==> src/rtl/io_port_pkg.sv <==
// -----------------------------------------------------------------------------
// io_port_pkg
// Shared definitions for the accumulator processor's I/O port block:
//   IO_DATA_W  - default processor/host word width
//   in_state_t - input holding-register states (IN_EMPTY, IN_FULL)
//   io_cnt_w() - occupancy counter width for a FIFO of a given depth; the
//                counter must reach DEPTH itself, hence the extra bit
// -----------------------------------------------------------------------------
package io_port_pkg;

    localparam int IO_DATA_W = 16;

    typedef enum logic {
        IN_EMPTY = 1'b0,
        IN_FULL  = 1'b1
    } in_state_t;

    function automatic int io_cnt_w(input int depth);
        return $clog2(depth) + 1;
    endfunction

endpackage

==> src/rtl/io_fifo.sv <==
// -----------------------------------------------------------------------------
// io_fifo
// Synchronous FIFO with registered full/empty flags, used for the processor
// output path. The head word is read straight from memory at the read
// pointer, so a word pushed at edge N is presented after edge N.
// Memory is cleared by reset so the head reads 0 after reset.
//
// Parameters: DATA_W (word width), DEPTH (power of 2, >= 2)
// Ports:
//   i_clk, i_rst_n  clock, asynchronous active-low reset
//   i_push, i_data  push request and word; ignored while full
//   i_pop           pop request; ignored while empty
//   o_data          head word (don't-care while empty)
//   o_count         occupancy 0..DEPTH
//   o_full, o_empty registered flags
// -----------------------------------------------------------------------------
module io_fifo
    import io_port_pkg::*;
#(
    parameter int DATA_W = IO_DATA_W,
    parameter int DEPTH  = 4
) (
    input  logic                        i_clk,
    input  logic                        i_rst_n,
    input  logic                        i_push,
    input  logic [DATA_W-1:0]           i_data,
    input  logic                        i_pop,
    output logic [DATA_W-1:0]           o_data,
    output logic [io_cnt_w(DEPTH)-1:0]  o_count,
    output logic                        o_full,
    output logic                        o_empty
);

    localparam int PTR_W = $clog2(DEPTH);
    localparam int CNT_W = io_cnt_w(DEPTH);

    logic [DATA_W-1:0] r_mem [DEPTH];
    logic [PTR_W-1:0]  r_wr_ptr;
    logic [PTR_W-1:0]  r_rd_ptr;
    logic [CNT_W-1:0]  r_count;
    logic              r_full;
    logic              r_empty;

    logic              w_push;
    logic              w_pop;
    logic [CNT_W-1:0]  w_count_nxt;

    assign w_push = i_push && !r_full;
    assign w_pop  = i_pop  && !r_empty;

    always_comb begin
        w_count_nxt = r_count;
        case ({w_push, w_pop})
            2'b10:   w_count_nxt = r_count + 1'b1;
            2'b01:   w_count_nxt = r_count - 1'b1;
            default: w_count_nxt = r_count;
        endcase
    end

    // Pointers are exactly PTR_W bits wide, so the increment wraps modulo DEPTH.
    always_ff @(posedge i_clk or negedge i_rst_n) begin
        if (!i_rst_n) begin
            for (int unsigned i = 0; i < DEPTH; i++) begin
                r_mem[i] <= '0;
            end
            r_wr_ptr <= '0;
            r_rd_ptr <= '0;
            r_count  <= '0;
            r_full   <= 1'b0;
            r_empty  <= 1'b1;
        end else begin
            if (w_push) begin
                r_mem[r_wr_ptr] <= i_data;
                r_wr_ptr        <= r_wr_ptr + 1'b1;
            end
            if (w_pop) begin
                r_rd_ptr <= r_rd_ptr + 1'b1;
            end
            r_count <= w_count_nxt;
            r_full  <= (w_count_nxt == CNT_W'(DEPTH));
            r_empty <= (w_count_nxt == '0);
        end
    end

    assign o_data  = r_mem[r_rd_ptr];
    assign o_count = r_count;
    assign o_full  = r_full;
    assign o_empty = r_empty;

endmodule

==> src/rtl/io_port_ctrl.sv <==
// -----------------------------------------------------------------------------
// io_port_ctrl
// Peripheral side of the processor's I/O port pair.
//   Output: every processor write is queued in an OUT_DEPTH-word FIFO that
//           the host drains over valid/ready.
//   Input:  one host word is held in a register until the processor reads it.
// Data passes through unmodified.
//
// Optional feature (macro IO_ERR_FLAGS_EN): adds err_clr, out_overflow and
// in_underflow sticky error flags. Without the macro those ports are absent
// and overflow/underflow events are silently ignored.
//
// Parameters: DATA_W (word width), OUT_DEPTH (FIFO depth, power of 2, >= 2)
// Ports:
//   clk, reset                      clock, asynchronous active-low reset
//   cpu_out_data/we, cpu_out_full   processor output-port write side
//   out_count                       output FIFO occupancy
//   host_out_data/valid/ready       host drain side of the output FIFO
//   host_in_data/valid, host_in_ready  host load side of the input register
//   cpu_in_data, cpu_in_avail, cpu_in_re  processor input-port read side
//   err_clr, out_overflow, in_underflow   (IO_ERR_FLAGS_EN only)
// -----------------------------------------------------------------------------
module io_port_ctrl
    import io_port_pkg::*;
#(
    parameter int DATA_W    = IO_DATA_W,
    parameter int OUT_DEPTH = 4
) (
    input  logic                            clk,
    input  logic                            reset,
`ifdef IO_ERR_FLAGS_EN
    input  logic                            err_clr,
    output logic                            out_overflow,
    output logic                            in_underflow,
`endif
    input  logic [DATA_W-1:0]               cpu_out_data,
    input  logic                            cpu_out_we,
    output logic                            cpu_out_full,
    output logic [io_cnt_w(OUT_DEPTH)-1:0]  out_count,
    output logic [DATA_W-1:0]               host_out_data,
    output logic                            host_out_valid,
    input  logic                            host_out_ready,
    input  logic [DATA_W-1:0]               host_in_data,
    input  logic                            host_in_valid,
    output logic                            host_in_ready,
    output logic [DATA_W-1:0]               cpu_in_data,
    output logic                            cpu_in_avail,
    input  logic                            cpu_in_re
);

    // ------------------------------------------------------------------
    // Output path
    // ------------------------------------------------------------------
    logic w_fifo_empty;

    io_fifo #(
        .DATA_W (DATA_W),
        .DEPTH  (OUT_DEPTH)
    ) u_out_fifo (
        .i_clk   (clk),
        .i_rst_n (reset),
        .i_push  (cpu_out_we),
        .i_data  (cpu_out_data),
        .i_pop   (host_out_ready),
        .o_data  (host_out_data),
        .o_count (out_count),
        .o_full  (cpu_out_full),
        .o_empty (w_fifo_empty)
    );

    assign host_out_valid = !w_fifo_empty;

    // ------------------------------------------------------------------
    // Input holding register
    // ------------------------------------------------------------------
    in_state_t         r_state;
    in_state_t         w_state_nxt;
    logic [DATA_W-1:0] r_in_data;
    logic              w_load;

    always_ff @(posedge clk or negedge reset) begin
        if (!reset) begin
            r_state <= IN_EMPTY;
        end else begin
            r_state <= w_state_nxt;
        end
    end

    always_comb begin
        w_state_nxt   = r_state;
        w_load        = 1'b0;
        host_in_ready = 1'b0;
        cpu_in_avail  = 1'b0;
        case (r_state)
            IN_EMPTY: begin
                host_in_ready = 1'b1;
                if (host_in_valid) begin
                    w_load      = 1'b1;
                    w_state_nxt = IN_FULL;
                end
            end
            IN_FULL: begin
                cpu_in_avail = 1'b1;
                if (cpu_in_re) begin
                    w_state_nxt = IN_EMPTY;
                end
            end
            default: w_state_nxt = IN_EMPTY;
        endcase
    end

    // The data register is only written on a load, so the word stays valid
    // through (and after) the processor's read cycle.
    always_ff @(posedge clk or negedge reset) begin
        if (!reset) begin
            r_in_data <= '0;
        end else if (w_load) begin
            r_in_data <= host_in_data;
        end
    end

    assign cpu_in_data = r_in_data;

    // ------------------------------------------------------------------
    // Optional sticky error flags (a set event wins over err_clr)
    // ------------------------------------------------------------------
`ifdef IO_ERR_FLAGS_EN
    logic r_overflow;
    logic r_underflow;

    always_ff @(posedge clk or negedge reset) begin
        if (!reset) begin
            r_overflow  <= 1'b0;
            r_underflow <= 1'b0;
        end else begin
            r_overflow  <= (r_overflow && !err_clr) || (cpu_out_we && cpu_out_full);
            r_underflow <= (r_underflow && !err_clr) ||
                           (cpu_in_re && (r_state == IN_EMPTY));
        end
    end

    assign out_overflow = r_overflow;
    assign in_underflow = r_underflow;
`endif

endmodule
==> config.mk <==
export PLATFORM = ihp-sg13g2
export DESIGN_NAME = io_port_ctrl
export DESIGN_NICKNAME = d
export VERILOG_FILES = /design/src/rtl/io_port_pkg.sv /design/src/rtl/io_fifo.sv /design/src/rtl/io_port_ctrl.sv
export SDC_FILE = /design/constraint.sdc
export NUM_CORES = 1
export LEC_CHECK = 0
export BUFFER_PORTS_ARGS = -buffer_cell sg13g2_buf_4
export CORE_ASPECT_RATIO = 0.7
export CORE_MARGIN = 30
export CORE_UTILIZATION = 55
export DETAILED_ROUTE_END_ITERATION = 8
export GPL_TIMING_DRIVEN = 0
export PLACE_DENSITY = 0.83
export SETUP_SLACK_MARGIN = 0.2
export SLEW_MARGIN = 20
export SYNTH_ARGS = -nofsm -noshare
export SYNTH_HDL_FRONTEND = slang
export SYNTH_SLANG_ARGS = --single-unit
export TNS_END_PERCENT = 5
==> constraint.sdc <==
create_clock -name clk -period 1.5 [get_ports clk]
set_input_delay 0 -clock clk [delete_from_list [all_inputs] [get_ports clk]]
set_output_delay 0 -clock clk [all_outputs]
set_load 0.005 [all_outputs]
# Word level (Yosys, flattened, before mapping)
# Cells that the tools add are included.
[op_classes]
addsub = 4
magnitude_cmp = 3
eq_ne = 3
muxes = 13
bitwise = 3
n_reduce_logical = 6
[ops]
columns = ["op", "count"]
rows = [
  ["$bwmux 64", 1],
  ["$mux 16", 3],
  ["$bmux 16 s2", 1],
  ["$demux 16 s2", 1],
  ["$ge 3x3->1 const B", 2],
  ["$not 2->3", 2],
  ["$pmux 3 s2", 1],
  ["$mux 1", 5],
  ["$add 2x1->2 const B", 2],
  ["$add 3x1->3 const B", 1],
  ["$eq 3x3->1 const B", 1],
  ["$logic_and 1x1->1", 3],
  ["$logic_not 3->1", 1],
  ["$lt 3x1->1 const B", 1],
  ["$sub 3x1->3 const B", 1],
  ["$eq 2x1->1 const B", 1],
  ["$eq 2x2->1 const B", 1],
  ["$logic_not 1->1", 2],
  ["$pmux 1 s2", 1],
  ["$not 1->1", 1],
]
[word_totals]
ff_bits = 90
in_bits = 38
output_inout_bits = 39
wordCells = 43

# Logic depth before layout (Yosys ltp)
# Gate-level depths: netlist of the first run.
[logic_depth]
ltp_word = 6
ltp_mapped = 5
depth_no_buf = 4

# Modules after synthesis
# From an unflattened synthesis of the first run, not the netlist that was laid out.
[hier_totals]
cells_unflattened = 238
area_unflattened_um2 = 7145.0
[modules_own_cells]
columns = ["module", "n_inst", "cells_per_inst", "area_per_inst_um2"]
rows = [
  ["io_fifo", 1, 198, 5898.5],
  ["io_port_ctrl", 1, 40, 1246.5],
]

# Worst setup path before layout of the first run
# Ideal clock, no wire load.
[synth_timing]
path_type = "reg-to-reg"
start = "register u_out_fifo.r_full (netlist: u_out_fifo.o_full)"
end = "register u_out_fifo.r_mem[16] (netlist name)"
setup_ns = 0.122
arrival_time_ns = 0.867
t_required_ns = 1.378
path_slack_ns = 0.511
stages_incl_launch_ff = 5
period_less_slack_ns = 0.989
cell_sequence = "dfrbpq_1 nand2b_2 nor3_2 buf_8 mux2_1"
[synth_via]
elab_chain_cells = 2
[synth_lines]
columns = ["item", "line", "text"]
rows = [
  ["start, declared", "io_fifo.sv:41", "logic r_full;"],
  ["start signal, assigned", "io_fifo.sv:80", "r_full <= (w_count_nxt == CNT_W'(DEPTH));"],
  ["$logic_not 1->1", "io_fifo.sv:48", "assign w_push = i_push && !r_full;"],
  ["$logic_and 1x1->1", "io_fifo.sv:48", ""],
  ["end signal, assigned by index", "io_fifo.sv:73", "r_mem[r_wr_ptr] <= i_data;"],
  ["end, declared", "io_fifo.sv:37", "logic [DATA_W-1:0] r_mem [DEPTH];"],
]
# Every way passes these cells.
# A chain may end at the register's enable or synchronous reset.

# Worst setup path after layout of the first run
[layout_timing]
start = "register u_out_fifo.r_rd_ptr[1]"
end = "output port host_out_data[6]"
[layout_via]
elab_chain_cells = 4
[layout_lines]
columns = ["item", "line", "text"]
rows = [
  ["start, declared", "io_fifo.sv:39", "logic [PTR_W-1:0] r_rd_ptr;"],
  ["start signal, assigned", "io_fifo.sv:77", "r_rd_ptr <= r_rd_ptr + 1'b1;"],
  ["$not 2->3 (implied by the code)", "io_fifo.sv:85", "assign o_data = r_mem[r_rd_ptr];"],
  ["$bmux 16 s2", "io_fifo.sv:85", ""],
  ["$mux 16 (implied by the code) (2 in a row)", "io_fifo.sv:85", ""],
  ["end, declared", "io_port_ctrl.sv:40", "output logic [DATA_W-1:0] host_out_data,"],
]
# Every way passes these cells. The select of a mux whose other input is x is not followed.

==> reports/metrics.csv, run 1 <==
metric,value,unit
vias,2468,
post-place-ws,-0.08225,ns
cts.htree.levels,4,
hold_path_class,input port to flip-flop,
first_global_vias,2865,
core,12750,um^2
rr_startpoint,u_out_fifo.o_full,
clk_pin_slew,0.04,ns
powerDensity,1020,nW/um^2
wl_per_cell,33.77,um
overflow,0,
setup_slack,0.2225,ns
synth_seq_area_share,62.40,%
leakage,301.2,nW
root_buffer,buf_4,
r2r_end,u_out_fifo.r_mem[45],
whs_path_depth,5,
worstPathArrival,1.28,ns
avgSynthCellArea,29.94,um^2
worst_pin_slew,0.2970,ns
routed_wl,13570,um
metal2Wirelength,7613,um
num_io_pins,77,
end_kind,primary output,
critPathKind,flip-flop to primary output,
drive_gt1_share,30.85,%
grt_usage,6.111,%
tritoncts,done,
status,"finished, violations left",
wl_metal3,5895,um
start_util,55.43,%
min_period,1.278,ns
dr.pass1.iters,4,
via_per_inst,6.139,
max_cap_viol_count,0,
io_buffers,76,
fin_nets,436,
die_height,154.8,um
mappedNetlistArea,7065,um^2
syn_inst,236,
finalMaxSlewViolations,0,
rows,25,
globalplace.congestion,0.4940,
num_antenna_cells,0,
clock.fmax,782.8,MHz
synth_cell_type_count,25,
route.metal4.wl,65,um
crit_required,1.50,ns
cts-buffers-inserted,17,
drc,0,
drv_fanout,1,
clock_skew,0.004164,ns
fin_tns_setup,0,ns
start_kind,flip-flop,
hpwl,10130,um
clk_latency,0.33,ns
highest_layer,Metal4,
hold_ws,0.02245,ns
antenna_found_initial,0,
crit_fanout,8,
dieWidth,195.5,um
area_growth,33.98,%
ctsLongestPathBuffers,2,
synth_fp_nets,274,
rsz0062_at_grt,true,
r2r_slack,0.23,ns
drt_iter0_drc,116,
irDropWorstVdd,7906,uV
r2r_cells,6,
dieArea,30260,um^2
nWellTaps,0,
grt_max_degree,17,
setup_viol,0,
hold_end,u_out_fifo.o_count[1],
cts.sinks,90,
grt_pass1_wl,20820,um
yosys_warnings,1,
synth-seq-cells,90,
violations,max-fanout violations,
postRouteAntennaNets,0,
hp-start,cpu_out_we,
slew_headroom,88.16,%
hold_viol,0,
finalCritPeriodShare,85.17,%
==> flip-flops by register name, indices dropped and copies added (netlist names) <==
signal / cells
u_out_fifo.o_full: 1
cpu_in_data: 16
u_out_fifo.r_rd_ptr: 2
u_out_fifo.r_wr_ptr: 2
r_state: 1
u_out_fifo.o_count: 3
u_out_fifo.r_mem: 64
u_out_fifo.o_empty: 1
==> synth_stat cells <==
cell	n	area, um^2
xnor2_1	8	116.1
dfrbpq_1	90	4409
and2_1	1	9.072
mux4_1	16	609.6
nor2b_1	2	18.14
mux2_2	12	239.5
buf_1	4	29.03
nand2_2	1	10.89
nor3_2	2	32.66
mux2_1	68	1234
nand2b_1	4	36.29
nor4_1	1	10.89
nor2_1	4	29.03
nor3_1	2	18.14
nor2_2	2	21.77
buf_2	2	18.14
inv_1	3	16.33
nand2_1	2	14.52
a22oi_1	3	32.55
buf_8	4	94.35
a21oi_1	1	9.072
nand2b_2	1	14.52
and4_1	1	14.52
nor2b_2	1	12.70
buf_4	1	14.52
==> logic make-up after synthesis <==
| group | Yosys count | synth area share [%] |
|---|---|---|
| AO/OA/AOI/OAI | 4 | 0.5891 |
| XOR/XNOR | 8 | 1.644 |
| buffers and inverters | 14 | 2.440 |
| flip-flops | 90 | 62.40 |
| multiplexers | 96 | 29.48 |
| AND/OR/NAND/NOR | 24 | 3.441 |
==> where the power goes <==
part           total (W)  switching (W)  internal [W]
clock network    0.00141       0.000595      0.000816
registers        0.00514       0.000413       0.00473
logic            0.00310       0.000986       0.00212
total            0.00965        0.00199       0.00766
==> layer usage <==
metal | track usage (%) | vias to the layer above
Metal1 | - | 1282
Metal2 | 15.37 | 1178
Metal3 | 9.739 | 8
Metal4 | 0 | 0
Metal5 | 0 | -
==> stage by stage <==
step / cell area, um^2 / total power [W] / utilization [%] / std cells
4_1_cts: 9428 / 0.009712 / 73.96 / 397
3_5_place_dp: 8350 / 0.008163 / 65.51 / 337
5_1_grt: 9466 / 0.01005 / 74.26 / 402
2_1_floorplan: 7065 / 0.006841 / - / 236
6_report: 9466 / 0.009653 / 74.26 / 402
3_3_place_gp: 8168 / 0.008016 / 64.09 / 312
==> cell usage in the layout, fill, tap and decap left out, drive strengths merged <==
cell	netlist	final
and4	1	1
dfrbpq	90	90
xnor2	8	8
and2	1	1
nor2b	3	3
inv	3	9
nand2	3	3
nand2b	5	5
dlygate4sd3	0	36
nor4	1	1
mux2	80	80
buf	11	135
nor3	4	4
a21oi	1	1
mux4	16	16
a22oi	3	3
nor2	6	6
==> worst max-delay path by stage <==
stage | from | endpoint | slack (ns) | depth (start not counted)
5_1_grt | u_out_fifo.r_rd_ptr[1] | host_out_data[6] | 0.15 | 5
4_1_cts | u_out_fifo.r_wr_ptr[1] | u_out_fifo.r_mem[31] | 0.08 | 5
3_3_place_gp | u_out_fifo.o_full | u_out_fifo.r_mem[62] | 0.35 | 4
6_report | u_out_fifo.r_rd_ptr[1] | host_out_data[6] | 0.22 | 5
3_5_place_dp | u_out_fifo.r_rd_ptr[0] | host_out_data[9] | -0.08 | 6
2_1_floorplan | u_out_fifo.o_full | u_out_fifo.r_mem[16] | 0.51 | 4
==> worst max-delay path, cell delays in order (launching register included) <==
cell	delay (ns)
dfrbpq_1	0.17
buf_2	0.15
buf_1	0.15
buf_2	0.19
mux4_1	0.19
buf_4	0.09
==> area by class of cell <==
type	instances	area (um^2)
multi-input combinational	132	2484
fill	462	3280
clock inverter	6	32.66
inverter	3	16.33
buffer	11	157.9
sequential	90	4409
clock buffer	17	391.9
timing repair buffer	143	1974
==> timing repair <==
item / 4_1_cts / 5_1_grt
hold buffers: 36 / 0
gates resized for setup: 9 / 1
pin swaps: 1 / 2
endpoints found under the hold margin: 85 / 0
setup buffers: 1 / 5
endpoints found under the setup margin: 49 / 34
(Power assumes the default switching activity.)
==> run 2: changes to the inputs <==
CORE_ASPECT_RATIO = default   (was 0.7)
HOLD_SLACK_MARGIN = 0.12   (was default)
==> reports/metrics.csv, run 2 (synthesis results as in run 1) <==
metric,value,unit,change
io_buffers,76,,unchanged
nWellTaps,0,,unchanged
via_per_inst,6.251,,was 6.139
ctsLongestPathBuffers,2,,unchanged
end_kind,flip-flop,,was primary output
irDropWorstVdd,9478,uV,was 7906 uV
tritoncts,done,,unchanged
globalplace.congestion,0.5575,,was 0.4940
dieWidth,173.3,um,was 195.5 um
crit_family,simple AND/OR/NAND/NOR gates,,was buffers and inverters
drive_gt1_share,30.83,%,was 30.85%
place_inst,337,,unchanged
routed_wl,13930,um,was 13570 um
clk_pin_slew,0.04,ns,about the same
leakage,279.6,nW,was 301.2 nW
fillers,437,,was 462
violations,max-fanout violations,,unchanged
critPathKind,flip-flop to flip-flop,,was flip-flop to primary output
grt_usage,6.401,%,was 6.111%
finalPower,0.009633,W,was 0.009653 W
first_global_vias,2832,,was 2865
hpwl,9840,um,was 10130 um
cts-buffers-inserted,17,,unchanged
mostFrequentLayoutCell,dfrbpq_1,,unchanged
path_buf_inv,2,,was 4
max_cap_viol_count,0,,unchanged
drc,0,,unchanged
slowest_delay,0.25,ns,was 0.19 ns
num_antenna_cells,0,,unchanged
root_buffer,buf_4,,unchanged
largest_reg_flops,64,,unchanged
overflow,0,,unchanged
slew_headroom,88.49,%,was 88.16%
clock_skew,0.003046,ns,was 0.004164 ns
vias,2494,,was 2468
multi_input_area,2484,um^2,unchanged
crit_required,1.72,ns,was 1.50 ns
rows,29,,was 25
fin_cells,399,,was 402
clock.fmax,749.7,MHz,was 782.8 MHz
rr_startpoint,u_out_fifo.o_full,,unchanged
slowest_stage,buf_1,,was buf_2
hold_viol,0,,unchanged
dr.pass1.iters,4,,unchanged
cts.htree.levels,4,,unchanged
worstPathArrival,1.56,ns,was 1.28 ns
worst_pin_slew,0.2886,ns,was 0.2970 ns
status,"finished, violations left",,unchanged
grt_pass1_wl,21370,um,was 20820 um
finalCritPeriodShare,88.93,%,was 85.17%
top_register,u_out_fifo.r_mem,,unchanged
grt_max_degree,17,,unchanged
antenna_found_initial,0,,unchanged
most-common-layout-cells,"90 x dfrbpq_1, 79 x buf_4, 68 x mux2_1, 37 x dlygate4sd3_1, 27 x buf_1",,"was 90 x dfrbpq_1, 78 x buf_4, 68 x mux2_1, 36 x dlygate4sd3_1, 30 x buf_1"
num_io_pins,77,,unchanged
wl_per_cell,34.91,um,was 33.77 um
hold_path_class,input port to asynchronous set/reset pin,,was input port to flip-flop
start_util,57.14,%,was 55.43%
drv_fanout,1,,unchanged
area_growth,33.54,%,was 33.98%
powerDensity,1021,nW/um^2,was 1020 nW/um^2
fin_nets,433,,was 436
setup_viol,0,,unchanged
path_cells,nor2b_2 -> nand2_2 -> nor2_2 -> buf_8 -> buf_1 -> mux2_1,,was buf_2 -> buf_1 -> buf_2 -> mux4_1 -> buf_4
core,12370,um^2,was 12750 um^2
drt_iter0_drc,115,,was 116
die_height,173.3,um,was 154.8 um
rsz0062_at_grt,true,,unchanged
crit_start,u_out_fifo.o_full,,was u_out_fifo.r_rd_ptr[1]
regArea,4409,um^2,unchanged
finalMaxSlewViolations,0,,unchanged
crit_fanout,8,,unchanged
dieArea,30050,um^2,was 30260 um^2
start_kind,flip-flop,,unchanged
min_period,1.334,ns,was 1.278 ns
clk_latency,0.34,ns,was 0.33 ns
postRouteAntennaNets,0,,unchanged
cts.sinks,90,,unchanged
run 2: through the flow:
stage	setup TNS [ns]	hold WS, ns	instance area (um^2)	setup WS, ns	utilization (%)
6_report	0	0.1592	9435	0.1661	76.30
5_1_grt	0	0.1594	9435	0.08067	76.30
4_1_cts	0	0.1358	9428	0.04527	76.24
3_5_place_dp	-0.4911	0.1976	8350	-0.08181	67.53
3_3_place_gp	0	0.1989	8168	0.3358	66.06
2_1_floorplan	0	0.09701	7065	0.5109	-
run 2: area by class of cell:
type / count / area share, %
buffer: 11 / 1.673
clock inverter: 6 / 0.3462
inverter: 3 / 0.1731
clock buffer: 17 / 4.154
multi-input combinational: 132 / 26.33
timing repair buffer: 140 / 20.60
sequential: 90 / 46.73
run 2: power breakdown:
part / switching (W) / internal [W] / total (W)
logic: 0.00100 / 0.00209 / 0.00309
registers: 0.000400 / 0.00473 / 0.00513
clock network: 0.000600 / 0.000817 / 0.00142
total: 0.00200 / 0.00763 / 0.00963
run 2: repair_timing:
action | CTS | global route
endpoints found under the hold margin | 90 | 0
gates cloned | 0 | 0
setup endpoints to repair | 49 | 39
setup buffers | 1 | 1
pin swaps | 1 | 1
hold buffers | 37 | 0
gates resized for setup | 9 | 0
run 2: path summary, 6_finish.rpt:
check	to	slack [ns]	depth (start not counted)
max	u_out_fifo.r_mem[8]	0.17	6
min	u_out_fifo.r_wr_ptr[0]	0.16	3
max reg2reg	u_out_fifo.r_mem[8]	0.17	6
min reg2reg	u_out_fifo.r_mem[5]	0.32	1
max in group asynchronous	cpu_in_data[11]	0.96	4
min in group clk	cpu_in_data[0]	0.16	4
run 2: routing by layer:
| layer | routed length, um | vias to the layer above | global-route usage, % |
|---|---|---|---|
| Metal5 | 0 | - | 0 |
| Metal4 | 70 | 0 | 0 |
| Metal3 | 6704 | 27 | 10.86 |
| Metal2 | 7154 | 1189 | 15.19 |
| Metal1 | - | 1278 | - |
run 2: worst min-delay path: cells and delay by family:
kind                   cells  cell delay [ns]
buffers and inverters      3             0.37
==> run 3: changes to the inputs <==
SETUP_SLACK_MARGIN = default   (was 0.2)
==> reports/metrics.csv, run 3 (synthesis results as in run 1) <==
metric,value,unit,change
first_global_vias,2810,,was 2832
drc,0,,unchanged
num_io_pins,77,,unchanged
root_buffer,buf_4,,unchanged
dieWidth,173.3,um,unchanged
io_buffers,76,,unchanged
end_kind,flip-flop,,unchanged
worst_pin_slew,0.3598,ns,was 0.2886 ns
crit_fanout,8,,unchanged
crit_end,u_out_fifo.r_mem[61],,was u_out_fifo.r_mem[8]
overflow,0,,unchanged
setup_viol,0,,unchanged
grt_usage,6.379,%,was 6.401%
clk_pin_slew,0.04,ns,about the same
r2r_end,u_out_fifo.r_mem[61],,was u_out_fifo.r_mem[8]
rr_startpoint,u_out_fifo.o_full,,unchanged
drv_fanout,1,,unchanged
antenna_found_initial,0,,unchanged
finalPower,0.009604,W,was 0.009633 W
start_kind,flip-flop,,unchanged
dr.pass1.iters,4,,unchanged
finalCritPeriodShare,93.61,%,was 88.93%
irDropWorstVdd,9418,uV,was 9478 uV
ctsLongestPathBuffers,2,,unchanged
leakage,280.0,nW,was 279.6 nW
hold_path_class,input port to asynchronous set/reset pin,,unchanged
powerDensity,1022,nW/um^2,was 1021 nW/um^2
min_period,1.404,ns,was 1.334 ns
crit_required,1.72,ns,about the same
status,"finished, violations left",,unchanged
r2r_slack,0.1,ns,was 0.17 ns
nWellTaps,0,,unchanged
tritoncts,done,,unchanged
max_cap_viol_count,0,,unchanged
dieArea,30050,um^2,unchanged
worstPathArrival,1.63,ns,was 1.56 ns
num_antenna_cells,0,,unchanged
slew_headroom,85.65,%,was 88.49%
start_util,57.14,%,unchanged
core,12370,um^2,unchanged
fin_nets,432,,was 433
critPathKind,flip-flop to flip-flop,,unchanged
drive_gt1_share,30.90,%,was 30.83%
most-common-layout-cells,"90 x dfrbpq_1, 79 x buf_4, 68 x mux2_1, 35 x dlygate4sd3_1, 28 x buf_1",,"was 90 x dfrbpq_1, 79 x buf_4, 68 x mux2_1, 37 x dlygate4sd3_1, 27 x buf_1"
cts-buffers-inserted,17,,unchanged
vias,2492,,was 2494
largest_reg_flops,64,,unchanged
r2r_cells,5,,was 6
via_per_inst,6.261,,was 6.251
drt_iter0_drc,127,,was 115
cts.sinks,90,,unchanged
grt_pass1_wl,21310,um,was 21370 um
routed_wl,13950,um,was 13930 um
finalMaxSlewViolations,0,,unchanged
postRouteAntennaNets,0,,unchanged
rows,29,,unchanged
hpwl,9840,um,unchanged
cts.htree.levels,4,,unchanged
wl_per_cell,35.05,um,was 34.91 um
area_growth,32.97,%,was 33.54%
rsz0062_at_grt,false,,was true
fin_util,75.98,%,was 76.30%
grt_max_degree,17,,unchanged
hold_viol,0,,unchanged
top_register,u_out_fifo.r_mem,,unchanged
violations,max-fanout violations,,unchanged
crit_start,u_out_fifo.o_full,,unchanged
mostFrequentLayoutCell,dfrbpq_1,,unchanged
clk_latency,0.34,ns,about the same
clock_skew,0.003284,ns,was 0.003046 ns
die_height,173.3,um,unchanged
clock.fmax,712.2,MHz,was 749.7 MHz
globalplace.congestion,0.5575,,unchanged
-- run 3: cell count changes in the layout (fill, tap and decap cells not counted) --
| cell | delta |
|---|---|
| dlygate4sd3_1 | -2 |
| buf_1 | +1 |
| buf_2 | +1 |
| buf_8 | -1 |
-- run 3: worst min path at each step --
stage                                from                endpoint  depth (start not counted)
after floorplan                     reset          cpu_in_data[0]                          0
after detailed placement  host_in_data[0]          cpu_in_data[0]                          2
final                               reset  u_out_fifo.r_wr_ptr[0]                          3
after global routing                reset  u_out_fifo.r_wr_ptr[0]                          3
after global placement    host_in_data[0]          cpu_in_data[0]                          2
after CTS                   host_in_valid          cpu_in_data[0]                          4
-- run 3: worst max-delay path, cell delays in order, from the launching register on --
cell	delay, ns
dfrbpq_1	0.19
nand2b_2	0.15
nor3_2	0.31
buf_8	0.17
buf_1	0.24
mux2_1	0.22
-- run 3: power by group --
group	internal (W)	switching, W
registers	0.00473	0.000405
logic	0.00206	0.000998
clock network	0.000817	0.000598
total	0.00760	0.00200
-- run 3: cell type report --
type                            instances  area (um^2)
Inverter                                3        16.33
Clock inverter                          6        32.66
Clock buffer                           17        391.9
Buffer                                 11        157.9
Timing Repair Buffer                  139         1903
Sequential cell                        90         4409
Multi-Input combinational cell        132         2484
Fill cell                             446         2970
-- run 3: layer usage --
layer	global-route usage, %	vias to the layer above	wire length (um)
Metal1	-	1273	-
Metal2	15.10	1197	7200
Metal3	10.85	22	6697
Metal4	0	0	51
Metal5	0	-	0
-- run 3: stage by stage --
| stage | hold slack, ns | std cells | setup TNS, ns | setup WS, ns | cell area (um^2) |
|---|---|---|---|---|---|
| finish | 0.1551 | 398 | 0 | 0.09584 | 9395 |
| global route | 0.1543 | 398 | 0 | 0.005954 | 9395 |
| CTS | 0.1358 | 395 | 0 | 0.02811 | 9362 |
| detailed placement | 0.1976 | 337 | -0.4911 | -0.08181 | 8350 |
| global placement | 0.1989 | 312 | 0 | 0.3358 | 8168 |
| floorplan | 0.09701 | 236 | 0 | 0.5109 | 7065 |
-- run 3: repair_timing --
item | in CTS | in global routing
hold buffers | 35 | 0
resized for setup | 5 | 2
endpoints found under the hold margin | 90 | 0
pin swaps | 0 | 1
setup endpoints to repair | 9 | 14
setup buffers | 0 | 3
